==> src/rtl/isa_pkg.sv <==
// isa_pkg: 9-bit ISA definitions shared by encoder and decoder, plus the request encoder
package isa_pkg;
  typedef enum logic [2:0] {
    OP_STR, OP_LDR, OP_MOV, OP_SHIFT, OP_SADD, OP_JUMP, OP_XOR, OP_AND
  } opcode_t;
  typedef enum logic [4:0] {
    M_STR, M_LDR, M_MOV, M_SHR, M_SHL, M_ADD, M_SUB, M_COPY, M_ABS, M_CMP,
    M_BLE, M_BLT, M_BEQ, M_BNE, M_BGE, M_BGT, M_BR, M_BOF, M_ADD1, M_ADD2, M_SUB1,
    M_XOR, M_AND
  } mnemonic_t;
  localparam logic [1:0] SUB_ADD  = 2'd0;
  localparam logic [1:0] SUB_SUB  = 2'd1;
  localparam logic [1:0] SUB_COPY = 2'd2;
  localparam logic [1:0] SUB_ABS  = 2'd3;
  localparam logic [3:0] C_BLE  = 4'b0100;
  localparam logic [3:0] C_BLT  = 4'b0101;
  localparam logic [3:0] C_BEQ  = 4'b0110;
  localparam logic [3:0] C_BNE  = 4'b0111;
  localparam logic [3:0] C_BGE  = 4'b1000;
  localparam logic [3:0] C_BGT  = 4'b1010;
  localparam logic [3:0] C_BR   = 4'b1011;
  localparam logic [3:0] C_ADD1 = 4'b1100;
  localparam logic [3:0] C_ADD2 = 4'b1101;
  localparam logic [3:0] C_SUB1 = 4'b1110;
  localparam logic [3:0] C_BOF  = 4'b1111;
  typedef struct packed {
    logic       ok;
    logic [8:0] word;
  } enc_t;
  function automatic enc_t encode(input logic [4:0] kind, input logic [1:0] rd, ra, rb,
                                  input logic [3:0] imm);
    enc_t e;
    e.ok   = 1'b1;
    e.word = '0;
    case (kind)
      M_STR:  begin e.word = {OP_STR, rd, ra, imm[1:0]}; e.ok = imm <= 4'd3; end
      M_LDR:  begin e.word = {OP_LDR, rd, ra, imm[1:0]}; e.ok = imm <= 4'd3; end
      M_MOV:  e.word = {OP_MOV, rd, imm};
      M_SHR:  begin e.word = {OP_SHIFT, rd, imm}; e.ok = imm <= 4'd7; end
      // left shifts are encoded as a right rotate by 16-n
      M_SHL:  begin e.word = {OP_SHIFT, rd, 4'd0 - imm}; e.ok = imm != 4'd0 && imm <= 4'd8; end
      M_ADD:  e.word = {OP_SADD, SUB_ADD, ra, rb};
      M_SUB:  e.word = {OP_SADD, SUB_SUB, ra, rb};
      M_COPY: e.word = {OP_SADD, SUB_COPY, ra, rb};
      M_ABS:  e.word = {OP_SADD, SUB_ABS, ra, rb};
      M_CMP:  e.word = {OP_JUMP, 2'b00, ra, rb};
      M_BLE:  e.word = {OP_JUMP, C_BLE, rb};
      M_BLT:  e.word = {OP_JUMP, C_BLT, rb};
      M_BEQ:  e.word = {OP_JUMP, C_BEQ, rb};
      M_BNE:  e.word = {OP_JUMP, C_BNE, rb};
      M_BGE:  e.word = {OP_JUMP, C_BGE, rb};
      M_BGT:  e.word = {OP_JUMP, C_BGT, rb};
      M_BR:   e.word = {OP_JUMP, C_BR, rb};
      M_BOF:  e.word = {OP_JUMP, C_BOF, rb};
      M_ADD1: e.word = {OP_JUMP, C_ADD1, rb};
      M_ADD2: e.word = {OP_JUMP, C_ADD2, rb};
      M_SUB1: e.word = {OP_JUMP, C_SUB1, rb};
      M_XOR:  e.word = {OP_XOR, rd, ra, rb};
      M_AND:  e.word = {OP_AND, rd, ra, rb};
      default: e.ok = 1'b0;
    endcase
    return e;
  endfunction
endpackage

==> src/rtl/instr_fifo.sv <==
// instr_fifo: synchronous FIFO for encoded words (push/pop/wdata in; rdata head, full, empty out)
module instr_fifo #(
  parameter int DEPTH = 4,
  parameter int W = 9
) (
  input  logic         clk,
  input  logic         rst_n,
  input  logic         push,
  input  logic         pop,
  input  logic [W-1:0] wdata,
  output logic [W-1:0] rdata,
  output logic         full,
  output logic         empty
);
  localparam int AW = $clog2(DEPTH);
  logic [W-1:0] mem [DEPTH];
  logic [AW:0] wp, rp;
  always_ff @(posedge clk or negedge rst_n)
    if (!rst_n) begin
      wp <= '0;
      rp <= '0;
    end else begin
      if (push) wp <= wp + 1'b1;
      if (pop) rp <= rp + 1'b1;
    end
  always_ff @(posedge clk)
    if (push) mem[wp[AW-1:0]] <= wdata;
  assign rdata = mem[rp[AW-1:0]];
  assign empty = wp == rp;
  assign full  = wp[AW] != rp[AW] && wp[AW-1:0] == rp[AW-1:0];
endmodule

==> src/rtl/instr_encoder_loader.sv <==
// instr_encoder_loader: encodes mnemonic requests into 9-bit words and writes them to instruction memory
//   start/base_addr open a session; req_* is the valid/ready request stream;
//   im_we/im_ready/im_addr/im_wdata is the memory write port; busy/done/err/err_cnt/words_written report status
module instr_encoder_loader
  import isa_pkg::*;
#(
  parameter int ADDR_W = 8,
  parameter int FIFO_DEPTH = 4
) (
  input  logic              clk,
  input  logic              rst_n,
  input  logic              start,
  input  logic [ADDR_W-1:0] base_addr,
  input  logic              req_valid,
  output logic              req_ready,
  input  logic [4:0]        req_kind,
  input  logic              req_last,
  input  logic [1:0]        req_rd,
  input  logic [1:0]        req_ra,
  input  logic [1:0]        req_rb,
  input  logic [3:0]        req_imm,
  output logic              im_we,
  input  logic              im_ready,
  output logic [ADDR_W-1:0] im_addr,
  output logic [8:0]        im_wdata,
  output logic              busy,
  output logic              done,
  output logic              err,
  output logic [7:0]        err_cnt,
  output logic [ADDR_W:0]   words_written
);
  typedef enum logic [1:0] {IDLE, LOAD, DRAIN, DONE} state_t;
  state_t state;
  enc_t enc;
  logic full, empty, accept, push, pop;
  logic [8:0] head;
  assign enc       = encode(req_kind, req_rd, req_ra, req_rb, req_imm);
  assign req_ready = state == LOAD && !full;
  assign accept    = req_valid && req_ready;
  assign push      = accept && enc.ok;
  assign im_we     = (state == LOAD || state == DRAIN) && !empty;
  assign pop       = im_we && im_ready;
  // stale RAM content is masked so the data bus reads 0 whenever nothing is offered
  assign im_wdata  = im_we ? head : '0;
  assign busy      = state != IDLE;
  instr_fifo #(.DEPTH(FIFO_DEPTH), .W(9)) u_fifo (
    .clk(clk), .rst_n(rst_n), .push(push), .pop(pop), .wdata(enc.word),
    .rdata(head), .full(full), .empty(empty)
  );
  always_ff @(posedge clk or negedge rst_n)
    if (!rst_n) begin
      state <= IDLE;
      im_addr <= '0;
      words_written <= '0;
      done <= 1'b0;
      err <= 1'b0;
      err_cnt <= '0;
    end else begin
      done <= 1'b0;
      err <= accept && !enc.ok;
      if (accept && !enc.ok && err_cnt != 8'hFF) err_cnt <= err_cnt + 1'b1;
      if (pop) begin
        im_addr <= im_addr + 1'b1;
        words_written <= words_written + 1'b1;
      end
      case (state)
        IDLE: if (start) begin
          state <= LOAD;
          im_addr <= base_addr;
          words_written <= '0;
        end
        LOAD: if (accept && req_last) state <= DRAIN;
        DRAIN: if (empty) begin
          state <= DONE;
          done <= 1'b1;
        end
        default: state <= IDLE;
      endcase
    end
endmodule

==> config.mk <==
export PLATFORM = ihp-sg13g2
export DESIGN_NAME = instr_encoder_loader
export DESIGN_NICKNAME = d
export VERILOG_FILES = /design/src/rtl/isa_pkg.sv /design/src/rtl/instr_fifo.sv /design/src/rtl/instr_encoder_loader.sv
export SDC_FILE = /design/constraint.sdc
export NUM_CORES = 1
export LEC_CHECK = 0
export BUFFER_PORTS_ARGS = -buffer_cell sg13g2_buf_2
export CAP_MARGIN = 20
export CORE_UTILIZATION = 40
export DETAILED_ROUTE_END_ITERATION = 10
export GPL_TIMING_DRIVEN = 0
export PLACE_DENSITY = 0.63
export SLEW_MARGIN = 15
export SYNTH_ARGS = -nofsm -noshare
export SYNTH_HDL_FRONTEND = slang
export SYNTH_HIERARCHICAL = 1
export SYNTH_SLANG_ARGS = --single-unit
==> constraint.sdc <==
create_clock -name clk -period 2.45 [get_ports clk]
set_input_delay 0.6125 -clock clk [delete_from_list [all_inputs] [get_ports clk]]
set_output_delay 0.6125 -clock clk [all_outputs]
set_load 0.005 [all_outputs]
Yosys cells after proc, flatten, opt, wreduce, memory -nomap -nowiden
Memories as Yosys holds them, arrays and structs flattened.
Cells that the tools add are included.
- flip-flop bits (word level): 35
- bits in writable memories: 36
- bits of input ports: 29
- output and inout port bits: 39
- logic and storage cells: 87
- memories: 1
- memory list (memory ; depth ; bits a word ; read ports ; clocked after Yosys merged registers in ; wr ports ; line ; text):
    u_fifo.mem ; 4 ; 9 ; 1 ; 0 ; 1 ; instr_fifo.sv:16 ; logic [W-1:0] mem [DEPTH];
- $add $sub $neg: 6
- order comparisons: 3
- equality and inequality tests: 31
- muxes and demuxes: 17
- reduce and logical (&&, ||, !) cells: 21
- operators by type and width (kind ; number):
    $pmux 9 s23 ; 1
    $eq 5x4->1 const B ; 8
    $mux 9 ; 4
    $eq 5x5->1 const B ; 7
    $mux 8 ; 3
    $eq 5x3->1 const B ; 4
    $reduce_or 19->1 ; 1
    $add 8x1->8 const B ; 2
    $eq 5x2->1 const B ; 2
    $logic_and 1x1->1 ; 10
    $add 9x1->9 const B ; 1
    $ne 8x8->1 const B ; 1
    $add 3x1->3 const B ; 2
    $mux 2 ; 3
    $pmux 2 s3 ; 1
    $eq 5x1->1 const B ; 1
    $logic_not 5->1 ; 1
    $le 4x2->1 const B ; 1
    $le 4x3->1 const B ; 1
    $le 4x4->1 const B ; 1
    $mux 1 ; 4
    $ne 2x2->1 const B ; 2
    $pmux 1 s4 ; 1
    $reduce_bool 4->1 ; 1
    other kinds (13) ; 15

Depth between registers and ports, before layout
- depth in word-level cells: 8
- mapped depth: 11
- depth with buffers taken out: 9

Cells and area by module
The synthesis kept the hierarchy.
- modules (own cells, without submodules) (module ; instances ; cells an instance ; area each (um2) ; seq. area each (um2)):
    instr_encoder_loader ; 1 ; 262 ; 3748.4 ; 1420.7
    instr_fifo ; 1 ; 115 ; 3420.1 ; 2057.5

Least setup slack after synthesis
Ideal clock, no wire load.
- path type: in2reg
- from: input req_kind[3]
- to: memory u_fifo.mem[1][8]
- library setup time: 123 ps
- arrival time: 1769 ps
- data required time: 2327 ps
- setup slack: 558 ps
- cell stages on the path: 11
- path buffers: 3
- path through: buf_4 > nor2_2 > nand3_1 > o21ai_1 > buf_2 > nor3_1 > nor2b_1 > nand2_1 > nor2_2 > buf_8 > mux2_1
- longest elaborated chain between the ends: 6
- elaborated cells on any way between the ends: 30
- classes of those cells: eq/ne (22); mux (4); reduce/logical (4)
- ends and longest elaborated chain (item ; line ; text):
    start, declared ; instr_encoder_loader.sv:16 ; input logic [4:0] req_kind,
    $eq 5x5->1, or another cell as far along ; isa_pkg.sv:35 ; case (kind)
    $reduce_or 19->1 (no line) / $reduce_or 2->1 (equally long branches) ; -- ;
    $pmux 1 s4 * ; isa_pkg.sv:35 ;
    $logic_and 1x1->1 * ; instr_encoder_loader.sv:40 ; assign push = accept && enc.ok;
    named net push ; instr_encoder_loader.sv:35 ; logic full, empty, accept, push, pop;
    $mux 1 * ; instr_fifo.sv:27 ; if (push) mem[wp[AW-1:0]] <= wdata;
    $mux 1 (implied by the code) * ; instr_fifo.sv:27 ;
    end, declared ; instr_fifo.sv:16 ;
The timed path passes the listed nets; every way through them passes the cells marked *.

Final worst setup path
- from: input req_kind[4]
- to: memory u_fifo.mem[1][4]
Same word-level chain as after synthesis.

==> impl_metrics.py <==
metrics = {
    "outcome": {
        "status": "finished with violations",
        "violations": "max-fanout violations",
    },
    "cts": {
        "cts-buffers-inserted": 17,
        "clk_latency_ns": 0.33,
        "h-tree-depth": 4,
        "cts_tree": "done",
        "cts_resized": 0,
        "ctsHoldBuffers": 0,
        "cts-root-buf": "buf_4",
        "cts.sinks": 71,
        "cts.clk_slew.worst_paths_ns": 0.03,
        "clockBufferDepth": 2,
        "post_cts.repair.setup_buffers": 0,
    },
    "floorplan": {
        "rows": 35,
        "pin_count": 68,
        "n_tap_cell": 0,
        "dieArea_um2": 28520,
        "core_um2": 17650,
        "die_h_um": 168.9,
        "die_x_um": 168.9,
        "start_util_pct": 40.61,
    },
    "placed_design": {
        "dp_cells": 502,
        "place_hpwl_mm": 10.60,
        "port_buffers": 65,
        "place.gp.congestion": 0.4705,
        "dp_slack_ns": -0.1132,
        "placed_area_um2": 8194,
    },
    "grt": {
        "grt_first_pass_wirelength_mm": 21.58,
        "grt_start_max_net_pins": 17,
        "gr-usage-all-layers_pct": 6.719,
        "grt_antenna_before_repair": 0,
        "grt_overflow": 0,
        "grt_pass1_vias": 3219,
    },
    "critical_path": {
        "cp_data_required_time_ns": 2.66,
        "ff2ff_path_depth": 11,
        "critPathMaxStageDelay_ns": 0.22,
        "cp-end-kind": "register",
        "reg2reg_from": "u_fifo/wp[1]",
        "crit_arrival_ns": 2.44,
        "worstSetupStartpointType": "primary input",
        "cp_slowest_cell": "buf_1",
        "cp_cell_sequence": "buf_2, buf_4, buf_1, o21ai_1, a22oi_1, and2_1, buf_2, nor3_1, nor2b_1, nand2_1, nor2_2, buf_8, buf_1, mux2_1",
        "setup.worst_path.start": "req_kind[4]",
        "crit_type": "in2reg",
        "crit_path_max_fanout": 8,
    },
    "timing": {
        "min_period_over_period_pct": 91.14,
        "drv_fanout": 1,
        "fin_ws_ns": 0.2171,
        "fmax_mhz": 447.9,
        "worstMarginPinSlew_ns": 0.4281,
        "setup_viol": 0,
        "rsz0062_at_grt": "no",
        "relSlewSlack_pct": 82.93,
        "maxSlewViolCount": 0,
        "period_needed_ns": 2.233,
        "finalHoldViolations": 0,
        "skew_ns": 0.004271,
    },
    "routing": {
        "wl_per_cell_um": 25.92,
        "drc_errors": 0,
        "initialDrtViolationCount": 178,
        "wl_mm": 13.69,
        "vias_per_cell": 5.856,
        "detail_route.first_pass.iterations": 5,
        "antenna_left": 0,
        "vias": 3092,
    },
    "logic_synthesis": {
        "syn_inst": 377,
        "synth_seq_area_share_pct": 48.52,
        "syn-cell-area_um2": 7169,
        "avgSynthCellArea_um2": 19.02,
        "ys_seq_elements": 71,
        "yosysWarningCount": 4,
        "synth-main-ff-cell": "dfrbpq_1",
        "yosysUniqueCellTypes": 35,
    },
    "final_layout": {
        "drive_gt1_share_pct": 19.70,
        "fin_area_um2": 8635,
        "layout.cells.non_filler": 528,
        "nets": 550,
        "num_antenna_cells": 0,
        "area_delta_synth_final_pct": 20.45,
        "mostFrequentLayoutCells": "dfrbpq_1, buf_2, mux2_1, tiehi",
        "layout_commonest_cell": "dfrbpq_1",
    },
    "power": {
        "vdd_ir_drop_max_uv": 6281,
        "p_leak_nw": 608.3,
        "power_density_nw_per_um2": 528.8,
    },
    "hold_path": {
        "hold_class": "reg2reg",
        "hp-start": "u_fifo/rp[2]",
        "min_path_cells": 1,
    },
    "job": {
        "drv_cap": 0,
    },
}
kinds of logic after synthesis:
logic type | Yosys count | synth area share [%]
xor+xnor | 33 | 6.682
buf+inv | 31 | 4.379
compound gates | 48 | 6.857
mux | 48 | 14.65
other cells | 1 | 0.1012
flops | 71 | 48.52
simple gates | 145 | 18.81
sequential cells by signal, summed over array words and instances (netlist names):
| name | cells |
|---|---|
| u_fifo/mem | 36 |
| u_fifo/wp | 3 |
| err | 1 |
| im_addr | 8 |
| err_cnt | 8 |
| words_written | 9 |
| state | 2 |
| done | 1 |
| u_fifo/rp | 3 |
power breakdown:
part	internal (mW)	total, mW	switching (mW)
Clock	0.502	0.825	0.323
Sequential	2.19	2.41	0.213
Combinational	0.764	1.33	0.570
Total	3.46	4.57	1.11
path summary, 6_finish.rpt:
kind                                     to  slack (ns)
setup reg to reg           u_fifo/mem[1][4]        0.62
setup / recovery           u_fifo/mem[1][4]        0.22
min in group asynchronous        err_cnt[7]        0.62
max in group asynchronous          state[1]        1.51
hold reg to reg                u_fifo/rp[2]        0.29
hold / removal                 u_fifo/rp[2]        0.29
Yosys cell counts, drive strengths merged (12+ instances only):
master | instances | area [um2]
and2 | 20 | 181.4
buf | 19 | 248.6
dfrbpq | 71 | 3478
inv | 12 | 65.32
mux2 | 39 | 707.6
nand2 | 30 | 217.7
nand3 | 16 | 145.2
nor2 | 25 | 188.7
o21ai | 25 | 226.8
xnor2 | 16 | 232.2
xor2 | 17 | 246.8
area by class of cell:
cell class | count | area (um2)
Fill cell | 1042 | 9019
Sequential cell | 71 | 3478
Multi-Input combinational cell | 274 | 3369
Buffer | 19 | 248.6
Inverter | 12 | 65.32
Clock buffer | 17 | 391.9
Timing Repair Buffer | 90 | 771.1
Tie cell | 36 | 261.3
Clock inverter | 9 | 48.99
critical path, delay by kind of cell:
kind	cells	cell delay, ns
AO/OA/AOI/OAI	2	0.29
buffers and inverters	6	0.72
multiplexers	1	0.22
AND/OR/NAND/NOR	5	0.60
stage by stage:
stage | utilization [%] | TNS (ns) | hold slack (ns) | power (mW)
floorplan | - | 0 | 0.2681 | 3.274
global placement | 45.39 | 0 | 0.2821 | 3.704
detailed placement | 46.41 | -1.435 | 0.2864 | 3.776
CTS | 48.91 | 0 | 0.2905 | 4.617
global route | 48.91 | 0 | 0.2980 | 4.830
finish | 48.91 | 0 | 0.2891 | 4.566
layer usage:
layer   vias to the layer above  GRT usage (%)  routed length [um]
Metal3                       50          10.25                5937
Metal4                        2              0                 241
Metal1                     1655              -                   -
Metal5                        -              0                   7
Metal2                     1385          17.43                7499
No activity file was read; power rests on OpenSTA's default activity.
